**src/rtl/project1_pkg.sv**
```systemverilog
// Shared definitions for the Project1 operand-entry sequencer:
// STATE encodings and default timing constants for a 50 MHz clock.
package project1_pkg;

  localparam logic [1:0] ENTER_A = 2'b00;
  localparam logic [1:0] ENTER_B = 2'b01;
  localparam logic [1:0] SHOW    = 2'b10;

  localparam int DEFAULT_DEBOUNCE_CYCLES = 500000;
  localparam int DEFAULT_BLINK_CYCLES    = 12500000;

  typedef enum logic [1:0] {
    S_ENTER_A = ENTER_A,
    S_ENTER_B = ENTER_B,
    S_SHOW    = SHOW
  } state_e;

endpackage

```
**src/rtl/key_debounce.sv**
```systemverilog
// Synchronizes and debounces one active-low pushbutton and emits a
// single-cycle pulse on each accepted press (debounced 1->0 edge).
module key_debounce
  import project1_pkg::*;
#(
  parameter int DEBOUNCE_CYCLES = DEFAULT_DEBOUNCE_CYCLES
) (
  input  logic clk,
  input  logic reset,
  input  logic key,
  output logic press
);

  localparam int CW = (DEBOUNCE_CYCLES > 1) ? $clog2(DEBOUNCE_CYCLES) : 1;
  localparam logic [CW-1:0] CNT_LAST = CW'(DEBOUNCE_CYCLES - 1);
  localparam logic [CW-1:0] CNT_ZERO = CW'(0);
  localparam logic [CW-1:0] CNT_ONE  = CW'(1);

  logic          sync1_r;
  logic          sync2_r;
  logic          level_r;
  logic          arm_r;
  logic          press_r;
  logic [CW-1:0] cnt_r;

  // arm_r stays low until a genuine released level has been seen after reset,
  // so a key held through reset debounces silently and never pulses.
  always_ff @(posedge clk) begin
    if (reset) begin
      sync1_r <= 1'b1;
      sync2_r <= 1'b1;
      level_r <= 1'b1;
      arm_r   <= 1'b0;
      press_r <= 1'b0;
      cnt_r   <= CNT_ZERO;
    end else begin
      sync1_r <= key;
      sync2_r <= sync1_r;
      press_r <= 1'b0;
      if (sync2_r != level_r) begin
        if (cnt_r == CNT_LAST) begin
          level_r <= sync2_r;
          cnt_r   <= CNT_ZERO;
          press_r <= arm_r & ~sync2_r;
          arm_r   <= arm_r | sync2_r;
        end else begin
          cnt_r <= cnt_r + CNT_ONE;
        end
      end else if (!arm_r && level_r) begin
        if (cnt_r == CNT_LAST) begin
          arm_r <= 1'b1;
          cnt_r <= CNT_ZERO;
        end else begin
          cnt_r <= cnt_r + CNT_ONE;
        end
      end else begin
        cnt_r <= CNT_ZERO;
      end
    end
  end

  assign press = press_r;

endmodule

```
**src/rtl/project1_sequencer.sv**
```systemverilog
// Three-phase operand-entry controller (enter A, enter B, show result)
// driving registered operands, a compute strobe and status to the datapath.
module project1_sequencer
  import project1_pkg::*;
#(
  parameter int DEBOUNCE_CYCLES = DEFAULT_DEBOUNCE_CYCLES,
  parameter int BLINK_CYCLES    = DEFAULT_BLINK_CYCLES
) (
  input  logic       MAX10_CLK1_50,
  input  logic       RESET,
  input  logic [9:0] SW,
  input  logic [1:0] KEY,
  output logic [3:0] OP_A,
  output logic [3:0] OP_B,
  output logic       MODE,
  output logic       START,
  output logic       RESULT_VALID,
  output logic [1:0] STATE,
  output logic       BLINK
);

  localparam int BW = (BLINK_CYCLES > 1) ? $clog2(BLINK_CYCLES) : 1;
  localparam logic [BW-1:0] BLINK_LAST = BW'(BLINK_CYCLES - 1);
  localparam logic [BW-1:0] BLINK_ZERO = BW'(0);
  localparam logic [BW-1:0] BLINK_ONE  = BW'(1);

  state_e          state_r, state_nxt_s;
  logic [3:0]      op_a_r, op_a_nxt_s;
  logic [3:0]      op_b_r, op_b_nxt_s;
  logic            mode_r, mode_nxt_s;
  logic            start_r, start_nxt_s;
  logic            valid_r, valid_nxt_s;
  logic            blink_r, blink_nxt_s;
  logic [BW-1:0]   blink_cnt_r, blink_cnt_nxt_s;
  logic            press0_s;
  logic            press1_s;
  logic            unused_sw_s;

  assign unused_sw_s = ^SW[8:4];

  key_debounce #(.DEBOUNCE_CYCLES(DEBOUNCE_CYCLES)) u_key0 (
    .clk   (MAX10_CLK1_50),
    .reset (RESET),
    .key   (KEY[0]),
    .press (press0_s)
  );

  key_debounce #(.DEBOUNCE_CYCLES(DEBOUNCE_CYCLES)) u_key1 (
    .clk   (MAX10_CLK1_50),
    .reset (RESET),
    .key   (KEY[1]),
    .press (press1_s)
  );

  // Next-state, capture and blink-timer logic; clear (press1) outranks advance.
  always_comb begin
    state_nxt_s = state_r;
    op_a_nxt_s  = op_a_r;
    op_b_nxt_s  = op_b_r;
    mode_nxt_s  = mode_r;
    start_nxt_s = 1'b0;
    if (press1_s) begin
      state_nxt_s = S_ENTER_A;
      op_a_nxt_s  = 4'h0;
      op_b_nxt_s  = 4'h0;
      mode_nxt_s  = 1'b0;
    end else if (press0_s) begin
      case (state_r)
        S_ENTER_A: begin
          op_a_nxt_s  = SW[3:0];
          state_nxt_s = S_ENTER_B;
        end
        S_ENTER_B: begin
          op_b_nxt_s  = SW[3:0];
          mode_nxt_s  = SW[9];
          state_nxt_s = S_SHOW;
          start_nxt_s = 1'b1;
        end
        S_SHOW:  state_nxt_s = S_ENTER_A;
        default: state_nxt_s = S_ENTER_A;
      endcase
    end else begin
      state_nxt_s = state_r;
    end

    valid_nxt_s     = (state_nxt_s == S_SHOW);
    blink_nxt_s     = blink_r;
    blink_cnt_nxt_s = blink_cnt_r;
    if ((state_nxt_s != state_r) || (state_r == S_SHOW)) begin
      blink_nxt_s     = 1'b0;
      blink_cnt_nxt_s = BLINK_ZERO;
    end else if (blink_cnt_r == BLINK_LAST) begin
      blink_nxt_s     = ~blink_r;
      blink_cnt_nxt_s = BLINK_ZERO;
    end else begin
      blink_cnt_nxt_s = blink_cnt_r + BLINK_ONE;
    end
  end

  // State and output registers.
  always_ff @(posedge MAX10_CLK1_50) begin
    if (RESET) begin
      state_r     <= S_ENTER_A;
      op_a_r      <= 4'h0;
      op_b_r      <= 4'h0;
      mode_r      <= 1'b0;
      start_r     <= 1'b0;
      valid_r     <= 1'b0;
      blink_r     <= 1'b0;
      blink_cnt_r <= BLINK_ZERO;
    end else begin
      state_r     <= state_nxt_s;
      op_a_r      <= op_a_nxt_s;
      op_b_r      <= op_b_nxt_s;
      mode_r      <= mode_nxt_s;
      start_r     <= start_nxt_s;
      valid_r     <= valid_nxt_s;
      blink_r     <= blink_nxt_s;
      blink_cnt_r <= blink_cnt_nxt_s;
    end
  end

  assign OP_A         = op_a_r;
  assign OP_B         = op_b_r;
  assign MODE         = mode_r;
  assign START        = start_r;
  assign RESULT_VALID = valid_r;
  assign STATE        = state_r;
  assign BLINK        = blink_r;

endmodule

```
**config.mk**
```make
export PLATFORM = ihp-sg13g2
export DESIGN_NAME = project1_sequencer
export DESIGN_NICKNAME = d
export VERILOG_FILES = /design/src/rtl/project1_pkg.sv /design/src/rtl/key_debounce.sv /design/src/rtl/project1_sequencer.sv
export SDC_FILE = /design/constraint.sdc
export NUM_CORES = 1
export LEC_CHECK = 0
export BUFFER_PORTS_ARGS = -buffer_cell sg13g2_buf_4
export CAP_MARGIN = 30
export CORE_ASPECT_RATIO = 0.9
export CORE_MARGIN = 20
export CORE_UTILIZATION = 53
export CTS_CLUSTER_DIAMETER = 120
export DETAILED_ROUTE_END_ITERATION = 8
export PLACE_DENSITY = 0.77
export SKIP_CTS_REPAIR_TIMING = 1
export SYNTH_ARGS = -nofsm -noshare
export SYNTH_HDL_FRONTEND = slang
export SYNTH_SLANG_ARGS = --single-unit
```
**constraint.sdc**
```tcl
create_clock -name MAX10_CLK1_50 -period 1.15 [get_ports MAX10_CLK1_50]
set_input_delay 0.23 -clock MAX10_CLK1_50 [delete_from_list [all_inputs] [get_ports MAX10_CLK1_50]]
set_output_delay 0.23 -clock MAX10_CLK1_50 [all_outputs]
set_load 0.03 [all_outputs]
```
[After elaboration in Yosys (flattened, before gate mapping)]
Cells that the tools add are included.
Operators by class
  add/sub/neg operators: 3
  order comparisons: 0
  equal/unequal tests: 13
  shifts and indexed selects: 0
  reductions and logical operators: 20
  div/mod/pow operators: 0
  mux-type cells: 18
  bitwise gates (word level): 12
  $mul: 0
Operators by type and width (number)
  $mux 19: 6
  $add 19x1->19 const B: 2
  $eq 19x19->1 const B: 2
  $add 24x1->24 const B: 1
  $eq 24x24->1 const B: 1
  $reduce_or 3->1: 4
  $mux 1: 9
  $ne 2x2->1 const B: 4
  $not 1->1: 8
  $reduce_and 2->1: 4
  $reduce_and 3->1: 2
  $eq 2x2->1 const B: 2
  $mux 2: 2
  $pmux 2 s2: 1
  $reduce_bool 2->1: 2
  $reduce_or 2->1: 2
  $and 1x1->1: 2
  $eq 2x1->1 const B: 1
  $logic_and 1x1->1: 2
  $logic_not 1->1: 2
  $logic_not 2->1: 1
  $ne 1x1->1: 2
  $ne 2x2->1: 1
  $or 1x1->1: 2
  $logic_or 1x1->1: 1
Storage, ports and cells
  register bits: 86
  memories kept: 0
  latch bits: 0
  input port bits: 14
  memory bits (writable): 0
  bits in read-only memories: 0
  logic and storage cells: 86
  output and inout port bits: 14

[Longest topological paths before layout]
Gate-level depths: netlist of run 1.
  word-level depth: 7
  depth in mapped cells: 7
  depth with buffers taken out: 5

[Cells and area by module]
Synthesis of run 1 repeated with hierarchy kept, for this count alone.
Unflattened totals
  cell total of the unflattened synthesis: 422
  area total of the unflattened synthesis: 7656.8 µm²
Modules (own cells, without submodules)
  key_debounce: instances 2, sequential area each 1175.7 µm², cells an instance 122, area each 2226.3 µm²
  project1_sequencer: instances 1, sequential area each 1861.6 µm², cells an instance 178, area each 3204.2 µm²

[Least setup slack after synthesis of run 1]
Ideal clock, no wire load.
  path type: reg2reg
  from: register u_key0.cnt_r[0]
  to: register u_key0.cnt_r[17]
  stages on the path, launching flop included: 6
  required time: 1022 ps
  period minus slack after synthesis: 1270 ps
  arrival: 1141 ps
  path slack: -120 ps
  library setup time: 128 ps
  path buffers: 0
  cells stage by stage: dfrbpq_1 nand4_1 nor4_2 nand3_1 or3_1 a21oi_1
Between the ends
  longest elaborated chain between the ends: 4
  elaborated cells between the ends (all ways): 5
  those cells by class: add/sub: 1; eq/ne: 1; mux: 3
RTL lines
  start: declaration: RTL line key_debounce.sv:24  | logic [CW-1:0] cnt_r;
  start signal: assignment: RTL line key_debounce.sv:47  | cnt_r <= cnt_r + CNT_ONE;
  start signal: assignment: RTL line key_debounce.sv:54  | cnt_r <= cnt_r + CNT_ONE;
  $add 19x1->19 / $eq 19x19->1 (equally long branches)
  $mux 19 *: RTL line key_debounce.sv:41, key_debounce.sv:50
  $mux 19: RTL line key_debounce.sv:49  | end else if (!arm_r && level_r) begin
  $mux 19 *: RTL line key_debounce.sv:40  | if (sync2_r != level_r) begin
Every way passes the cells marked *; elsewhere a longest branch is shown, timed or not.
A chain may end at the register's enable or synchronous reset.

[Final worst setup path of run 1]
  from: register u_key1.cnt_r[3]
  to: register u_key1.cnt_r[18]
Between the ends
  longest elaborated chain between the ends: 4
  elaborated cells between the ends (all ways): 5
  those cells by class: add/sub: 1; eq/ne: 1; mux: 3
RTL lines (RTL line)
  start: declaration: key_debounce.sv:24
  start signal: assignment: key_debounce.sv:47
  start signal: assignment: key_debounce.sv:54
  $add 19x1->19 / $eq 19x19->1 (equally long branches)
  $mux 19 *: key_debounce.sv:41, key_debounce.sv:50
  $mux 19: key_debounce.sv:49
  $mux 19 *: key_debounce.sv:40
Marks and branches as above.

==> impl_results.md, run 1 <==
- Clock root buffer: buf_4
- Seq/Total Area, Yosys: 58.2%
- Max-fanout violation count: 1
- Non-filler cells in the finished layout: 592
- First-pass GRT wire length: 17400 um
- Bufs on Longest Clock Path: 2
- Die width: 163 um
- Placement Cell Area: 8530 um^2
- All-layer global routing usage: 6.18%
- Overall Power: 6.05 mW
- Post-Synthesis Cells: 395
- Synthesized area per cell: 18.3 um^2
- Post-synth top area cell: dfrbpq_1
- GPL Wtd Cong: 0.480
- Via-per-instance ratio: 5.15
- Initial DRT Pass Iterations: 5
- Area Overhead vs Synth: 28.7%
- Share of the synthesized area in the top cell type: 58.2%
- Min cycle time layout: 1.19 ns
- Fin worst setup slack: -0.0369 ns
- Tapcells: 0
- PortBufs: 22
- Total grt overflow: 0
- Worst slew margin: 90.7%
- Worst-Margin Slew: 0.234 ns
- Crit-path max FO: 6
- Startpoint types: flip-flop
- Nets: 598
- RSZ-0062 raised after global routing: yes
- Die height: 151 um
- Drt initial violations: 146
- Latest clock arrival within the worst-skew pair: 0.33 ns
- Worst hold slack: 0.0562 ns
- Vias: 3050
- Core Region: 13000 um^2
- Flops & latches, synth: 86
- Final slew viol count: 0
- Outcome: complete, but fails checks
- CTS Buf Count: 17
- Crit path kind: reg -> reg
- Final instance area: 9320 um^2
- Largest net degree at the start of global routing: 17
- H-tree depth: 4
- HPWL Detailed: 7950 um
- Remaining DRCs: 0
- Placement Setup Slack: -0.0826 ns
- Ratio of cells with drive above 1 in the final layout: 15.9%
- Leading register cell type out of synthesis: dfrbpq_1
- Lkg Pwr: 288 nW
- Power per Cell Area: 650 nW/um^2
- Combinational share of power: 2.6%
- Final Hold Violating Endpoints: 0
- Clock power share: 30.2%
- Fin util: 71.6%
- Yosys warns: 1
- Fmax: 843 MHz
- CP endpoint kind: flip-flop
- I/O pin cnt: 28
- Worst Clk Skew: 0.00408 ns
- Failing checks: fanout limit, setup timing
- Cell area after synthesis: 7240 um^2
- Max-cap violations: 0
- Num Clock Sinks: 86
- Antenna diode count: 0
- Vias in the first global route: 3059
- Final count of negative-setup-slack endpoints: 12
- Placed cells: 548
- Top cells by count, synth: 86 x dfrbpq_1, 68 x nor2_1, 35 x nand2_1, 35 x xor2_1
- Drt total wl: 10800 um
- Fillers: 571
- Switching Share: 14.2%
- Int Power: 5.19 mW
- CTS tree: built
- Crit share post-route: 103%
- Initial antenna violation count: 0
- Synth top area cells: dfrbpq_1 58%, xor2_1 7.0%, nor2_1 6.8%, xnor2_1 4.6%, nand2_1 3.5%
- Setup tns final: -0.0802 ns
- HP Class: in -> reg
- Cell variety after synth: 24
- # rows: 28
- Part of the power in registers: 67.3%
- Die footprint: 24600 um^2
- Most numerous cell in the Yosys netlist: dfrbpq_1
- VDD IR max: 8.82 mV
- Initial core utilization: 55.6%
- Psw: 0.858 mW
- Clock-pin slew on the worst setup and hold paths: 0.03 ns
- Routed len/inst: 18.3 um
- WP data required: 1.36 ns
- Arrival time at the worst endpoint: 1.40 ns
- ANT nets after route: 0
-- sequential cells by signal, indices dropped and copies added, names as in the netlist --
name and count:
u_key0.sync2_r 1, u_key0.press 1, u_key1.cnt_r 19, u_key1.level_r 1, MODE 1, u_key1.sync1_r 1
START 1, u_key0.level_r 1, u_key0.cnt_r 19, BLINK 1, OP_A 4, u_key0.sync1_r 1
u_key1.sync2_r 1, u_key0.arm_r 1, blink_cnt_r 24, STATE 2, u_key1.arm_r 1, RESULT_VALID 1
u_key1.press 1, OP_B 4
-- final timing paths --
check | from | endpoint | slack, ns | cells after the start
max | u_key1.cnt_r[3]$_SDFF_PP0_ | u_key1.cnt_r[18]$_SDFF_PP0_ | -0.04 | 7
min | RESET | u_key0.arm_r$_SDFFE_PP0P_ | 0.06 | 2
max reg2reg | u_key1.cnt_r[3]$_SDFF_PP0_ | u_key1.cnt_r[18]$_SDFF_PP0_ | -0.04 | 7
min reg2reg | u_key1.sync1_r$_SDFF_PP1_ | u_key1.sync2_r$_SDFF_PP1_ | 0.29 | 1
-- per-layer routing --
metal	global-route usage, %	part of all wire [%]	vias up	routed length (um)
Metal2	17.2	60	1310	6540
Metal3	8.66	38	42	4100
Metal1	-	-	1698	-
Metal4	0	1.9	0	207
Metal5	0	0	-	0
-- cells in the final DEF, fill, tap and decap left out, drive strengths merged --
master,count
a21oi,17
and2,6
and3,5
and4,8
buf,109
dfrbpq,86
inv,25
mux2,1
nand2,35
nand2b,11
nand3,23
nand4,16
nor2,68
nor2b,1
nor3,5
nor4,15
o21ai,6
or2,9
or3,2
tiehi,86
xnor2,23
xor2,35
-- power by group through the flow --
stage	registers, mW	logic, mW	clock network (mW)
6_report	4.07	0.156	1.82
5_1_grt	4.07	0.174	1.99
4_1_cts	4.07	0.126	1.87
3_5_place_dp	4.11	0.125	0
3_3_place_gp	4.11	0.121	0
2_1_floorplan	4.12	0.0770	0
-- logic make-up (layout without fill, tap and decap cells) --
family | after synthesis | after routing | share of synthesized area, %
other | 1 | 86 | 0.100
multiplexers | 1 | 1 | 0.251
AO/OA/AOI/OAI | 23 | 23 | 2.88
buffers and inverters | 22 | 134 | 1.88
AND/OR/NAND/NOR | 204 | 204 | 25.0
flip-flops | 86 | 86 | 58.2
XOR/XNOR | 58 | 58 | 11.6
-- worst max-delay path, stage by stage, from the launching register on --
cell	delay (ns)
dfrbpq_1	0.19
nand4_1	0.18
nor4_2	0.17
buf_4	0.15
nand3_1	0.10
buf_2	0.11
o21ai_1	0.09
a21oi_1	0.08
-- layout make-up --
| type | instances | area, um^2 | share of cell area, % |
|---|---|---|---|
| Clock inverter | 10 | 54.4 | 0.584 |
| Timing Repair Buffer | 92 | 922 | 9.89 |
| Tie cell | 86 | 624 | 6.70 |
| Inverter | 15 | 81.6 | 0.877 |
| Multi-Input combinational cell | 286 | 3020 | 32.4 |
| Sequential cell | 86 | 4220 | 45.3 |
| Clock buffer | 17 | 392 | 4.21 |
No activity file was read; power rests on OpenSTA's default activity.
==> inputs of run 2 (changes only) <==
==> constraint.sdc (replaced) <==
create_clock -name MAX10_CLK1_50 -period 1.15 [get_ports MAX10_CLK1_50]
set_input_delay 0.0575 -clock MAX10_CLK1_50 [delete_from_list [all_inputs] [get_ports MAX10_CLK1_50]]
set_output_delay 0.0575 -clock MAX10_CLK1_50 [all_outputs]
set_load 0.03 [all_outputs]
==> impl_results.md, run 2 (synthesis gave the netlist of run 1 again) <==
- Outcome: complete, but fails checks
- Failing checks: fanout limit, setup timing
- Initial DRT Pass Iterations: 4
- Arrival time at the worst endpoint: 1.40 ns
- HP Class: in -> reg
- First-pass GRT wire length: 16700 um
- CP endpoint kind: flip-flop
- Final count of negative-setup-slack endpoints: 10
- Die width: 163 um
- Drt initial violations: 134
- Fmax: 838 MHz
- Total grt overflow: 0
- Setup tns final: -0.258 ns
- Placement Cell Area: 8530 um^2
- Most flop-heavy register: blink_cnt_r
- GPL Wtd Cong: 0.479
- Regs by FF count: blink_cnt_r (24), u_key0.cnt_r (19), u_key1.cnt_r (19)
- Final Hold Violating Endpoints: 0
- Startpoint types: flip-flop
- CTS Buf Count: 17
- Worst Clk Skew: 0.00685 ns
- Core Region: 13000 um^2
- Max-cap violations: 0
- Worst slew margin: 91.6%
- Initial antenna violation count: 0
- Commonest non-fill, non-tap cell in the layout: tiehi
- Largest register FFs: 24
- Nets: 601
- Vias: 2986
- Slowest-stage cell, CP: nand4_1
- I/O pin cnt: 28
- Via-per-instance ratio: 4.98
- WP data required: 1.36 ns
- Die height: 151 um
- Latest clock arrival within the worst-skew pair: 0.33 ns
- CP most frequent cell: nand4_1
- Remaining DRCs: 0
- All-layer global routing usage: 5.89%
- Num Clock Sinks: 86
- Vias in the first global route: 3020
- Most frequent cells in the layout: 86 x tiehi, 82 x dfrbpq_1, 59 x nor2_1, 55 x buf_1, 35 x xor2_1
- RR Startpoint: u_key1.cnt_r[0]$_SDFF_PP0_
- Bufs on Longest Clock Path: 2
- RSZ-0062 raised after global routing: yes
- VDD IR max: 8.88 mV
- Tapcells: 0
- Ratio of cells with drive above 1 in the final layout: 13.5%
- Largest net degree at the start of global routing: 17
- Min cycle time layout: 1.19 ns
- Die footprint: 24600 um^2
- H-tree depth: 4
- ANT nets after route: 0
- Routed len/inst: 17.1 um
- HP Start: RESET
- Critical Path Source: u_key1.cnt_r[0]$_SDFF_PP0_
- Initial core utilization: 55.6%
- Clock root buffer: buf_4
- Clock-pin slew on the worst setup and hold paths: 0.04 ns
- Overall Power: 6.12 mW
- CP Buf/Inv Count: 2
- Final instance area: 9400 um^2
- Antenna diode count: 0
- Drt total wl: 10300 um
- Worst hold slack: 0.263 ns
- Area Overhead vs Synth: 30.0%
- Worst path top cell family by delay: simple AND/OR/NAND/NOR gates
- # rows: 28
- Crit-path max FO: 3
- Max-fanout violation count: 1
- PortBufs: 22
- Worst-Margin Slew: 0.209 ns
- Fin worst setup slack: -0.0429 ns
- Final slew viol count: 0
- Lkg Pwr: 282 nW
- CTS tree: built
- Crit path cell chain: nand4_1 -> buf_1 -> nor2_1 -> nand4_1 -> buf_2 -> a21oi_1 -> o21ai_1
- Crit-path max cell delay: 0.20 ns
- Power per Cell Area: 651 nW/um^2
- Crit path kind: reg -> reg
- Crit share post-route: 104%
- HPWL Detailed: 7730 um
## run 2: routing by layer
metal	part of all wire, %	routed length (um)	global-route usage, %	up-vias
Metal5	0	0	0	-
Metal4	1.5	151	0.0191	0
Metal3	38	3950	8.79	31
Metal2	60	6170	15.7	1250
Metal1	-	-	-	1705
## run 2: layout make-up
type | instances | area (um^2)
repair buffers | 95 | 1030
flip-flops and latches | 86 | 4220
tie cells | 86 | 624
inverters | 15 | 81.6
clock buffers | 22 | 428
multi-input cells | 286 | 2970
fillers | 569 | 3600
clock inverters | 10 | 54.4
## run 2: path summary, 6_finish.rpt
kind	depth (start not counted)	to	slack, ns
worst max-delay path	7	u_key1.level_r$_SDFFE_PP1P_	-0.04
worst min register to register	1	u_key1.sync2_r$_SDFF_PP1_	0.29
worst max register to register	7	u_key1.level_r$_SDFFE_PP1P_	-0.04
worst min-delay path	3	u_key0.arm_r$_SDFFE_PP0P_	0.26
## run 2: tightest hold or removal path: stages
cell           delay [ns]
dlygate4sd3_1        0.35
buf_4                0.11
a21oi_1              0.04
## run 2: power by group
group	total, mW	switching (mW)	internal [mW]
Clock	1.88	0.759	1.12
Sequential	4.07	0.0101	4.06
Combinational	0.169	0.0947	0.0740
Total	6.12	0.863	5.26
## run 2: metrics by stage
step / util (%) / instances / worst slack, ns
2_1_floorplan: - / 480 / -0.0519
3_3_place_gp: 65.6 / 549 / -0.0223
3_5_place_dp: 65.6 / 549 / -0.0401
4_1_cts: 69.3 / 581 / -0.0550
5_1_grt: 72.3 / 600 / -0.127
6_report: 72.3 / 600 / -0.0429
==> inputs of run 3 (changes only) <==
Settings changed: ABC_AREA set to 1.
==> impl_results.md, run 3 <==
- Max-fanout violation count: 1
- CP endpoint kind: flip-flop
- Final count of negative-setup-slack endpoints: 29
- Remaining DRCs: 0
- Placement Setup Slack: -0.339 ns
- CTS Buf Count: 17
- Hold Crit Depth: 3
- Largest net degree at the start of global routing: 17
- Flop2flop setup slack: -0.42 ns
- Fillers: 529
- Crit path kind: reg -> reg
- Ratio of cells with drive above 1 in the final layout: 21.4%
- Cell variety after synth: 22
- Cell area after synthesis: 7010 um^2
- Post-Synthesis Cells: 430
- Share of the synthesized area in the top cell type: 60.1%
- Startpoint types: flip-flop
- WP data required: 1.36 ns
- Arrival time at the worst endpoint: 1.78 ns
- Seq/Total Area, Yosys: 60.1%
- VDD IR max: 9.69 mV
- RSZ-0062 raised after global routing: yes
- Fmax: 638 MHz
- Nets: 674
- Leading register cell type out of synthesis: dfrbpq_1
- Reg2reg path depth: 16
- Min cycle time layout: 1.57 ns
- Core Region: 12800 um^2
- CP most frequent cell: nand2_2
- Latest clock arrival within the worst-skew pair: 0.34 ns
- Regs by FF count: blink_cnt_r (24), u_key0.cnt_r (19), u_key1.cnt_r (19)
- Initial core utilization: 54.8%
- Most flop-heavy register: blink_cnt_r
- Die footprint: 24000 um^2
- HP Start: KEY[0]
- Clock-pin slew on the worst setup and hold paths: 0.03 ns
- HPWL Detailed: 8000 um
- Critical Path Source: u_key1.cnt_r[1]$_SDFF_PP0_
- Drt total wl: 11600 um
- Worst-Margin Slew: 0.217 ns
- Vias in the first global route: 3324
- Routed len/inst: 17.3 um
- Top cells by count, synth: 86 x dfrbpq_1, 73 x inv_1, 73 x nor2_1
- Num Clock Sinks: 86
- H-tree depth: 4
- CP Buf/Inv Count: 0
- Clock root buffer: buf_4
- Final Hold Violating Endpoints: 0
- Lkg Pwr: 261 nW
- Multi-input combinational cell area: 2640 um^2
- Die height: 149 um
- # rows: 28
- Setup tns final: -6.58 ns
- First-pass GRT wire length: 18100 um
- Crit path cell chain: nand2_2 -> nor2b_2 -> nand2_2 -> nor2b_2 -> nand3_1 -> nor2_2 -> nand2_2 -> nor2b_2 -> nand2_2 -> nor3_2 -> nand2_2 -> nor2_2 -> nand3_1 -> nand2_1 -> nand2_1 -> nor2b_1
- Slowest-stage cell, CP: dfrbpq_2
- PortBufs: 22
- Bufs on Longest Clock Path: 2
- Yosys warns: 1
- Flops & latches, synth: 86
- Total grt overflow: 0
- Failing checks: fanout limit, setup timing
- Final slew viol count: 0
- Worst reg2reg endpoint: u_key1.cnt_r[17]$_SDFF_PP0_
- Most numerous cell in the Yosys netlist: dfrbpq_1
- Initial antenna violation count: 0
- Power per Cell Area: 637 nW/um^2
- CTS tree: built
- Vias: 3361
- Via-per-instance ratio: 4.99
- Max-cap violations: 0
- ANT nets after route: 0
- Crit-path max cell delay: 0.19 ns
- Worst Clk Skew: 0.00850 ns
- Fin worst setup slack: -0.418 ns
- Crit-path max FO: 5
- Worst path top cell family by delay: simple AND/OR/NAND/NOR gates
- HP Class: in -> reg
- GPL Wtd Cong: 0.498
- Worst slew margin: 91.3%
- Metal4 WL post-DR: 268 um
- All-layer global routing usage: 6.49%
- Worst path depth: 16
- Die width: 161 um
- Initial DRT Pass Iterations: 4
- I/O pin cnt: 28
- Sequential Area: 4230 um^2
- Area Overhead vs Synth: 37.4%
- Wl on Metal2: 6770 um
- Metal3 WL: 4590 um
- Antenna diode count: 0
- Outcome: complete, but fails checks
- RR Startpoint: u_key1.cnt_r[1]$_SDFF_PP0_
- Post-synth top area cell: dfrbpq_1
- Synthesized area per cell: 16.3 um^2
- Synth top area cells: dfrbpq_1 60%, nor2_1 7.6%, nor3_1 6.6%, inv_1 5.7%, nand2_1 3.6%
- Drt initial violations: 209
- Most frequent cells in the layout: 86 x tiehi, 86 x buf_1, 78 x dfrbpq_1, 73 x inv_1, 59 x nor2_1
- Crit share post-route: 136%
- Largest register FFs: 24
- Tapcells: 0
- Hold Path End: u_key0.sync1_r$_SDFF_PP1_
## run 3: cell count changes after synthesis, moves of 21 or more
cell	previous run	this run
inv_1	15	73
nor3_1	5	51
xnor2_1	23	2
xor2_1	35	1
## run 3: worst max-delay path by stage
stage | endpoint | slack (ns)
6_report | u_key1.cnt_r[17]$_SDFF_PP0_ | -0.42
5_1_grt | u_key1.cnt_r[17]$_SDFF_PP0_ | -0.56
4_1_cts | u_key1.cnt_r[17]$_SDFF_PP0_ | -0.35
3_5_place_dp | u_key1.cnt_r[17]$_SDFF_PP0_ | -0.34
3_3_place_gp | u_key1.cnt_r[17]$_SDFF_PP0_ | -0.25
2_1_floorplan | blink_cnt_r[23]$_SDFF_PP0_ | -0.42
## run 3: power by group
group | switching, mW | internal [mW]
clock network | 0.775 | 1.12
registers | 0.0102 | 4.06
logic | 0.107 | 0.0680
total | 0.891 | 5.25
## run 3: cell families (layout without fill, tap and decap cells)
kind of cell              after synthesis  after routing  share of synthesized area (%)
xor gates and xnor gates                3              3                          0.621
AOI/OAI and AO/OA                      36             36                           4.66
and+or+nand+nor                       228            228                           28.5
other                                   1             86                          0.104
DFF                                    86             86                           60.1
buffers and inverters                  76            234                           5.98
## run 3: metal layers
| layer | vias up | track usage, % | part of all wire [%] |
|---|---|---|---|
| Metal1 | 1849 | - | - |
| Metal2 | 1463 | 16.9 | 58 |
| Metal3 | 49 | 9.89 | 39 |
| Metal4 | 0 | 0.0970 | 2.3 |
| Metal5 | - | 0 | 0 |
## run 3: final cells by class
type | count | area share (%)
inverter | 73 | 4.35
multi-input combinational | 267 | 27.4
sequential | 86 | 43.9
clock buffer | 22 | 4.44
tie | 86 | 6.48
clock inverter | 10 | 0.565
timing repair buffer | 129 | 12.9
## run 3: worst register-to-register path, stage by stage, from the launching register on
cell and delay, ns:
dfrbpq_2 0.19, nand2_2 0.06, nor2b_2 0.07, nand2_2 0.06, nor2b_2 0.06, nand3_1 0.12
nor2_2 0.10, nand2_2 0.06, nor2b_2 0.07, nand2_2 0.06, nor3_2 0.12, nand2_2 0.09
nor2_2 0.10, nand3_1 0.12, nand2_1 0.06, nand2_1 0.05, nor2b_1 0.06
## run 3: metrics by stage
stage / area [um^2] / std cells / utilization [%] / hold WS, ns / total power [mW]
floorplan: 7680 / 515 / - / 0.110 / 4.19
global placement: 8570 / 614 / 67.0 / 0.217 / 4.24
detailed placement: 8570 / 614 / 67.0 / 0.220 / 4.25
CTS: 9050 / 646 / 70.7 / -0.143 / 6.15
global route: 9630 / 673 / 75.3 / 0.218 / 6.32
finish: 9630 / 673 / 75.3 / 0.251 / 6.14
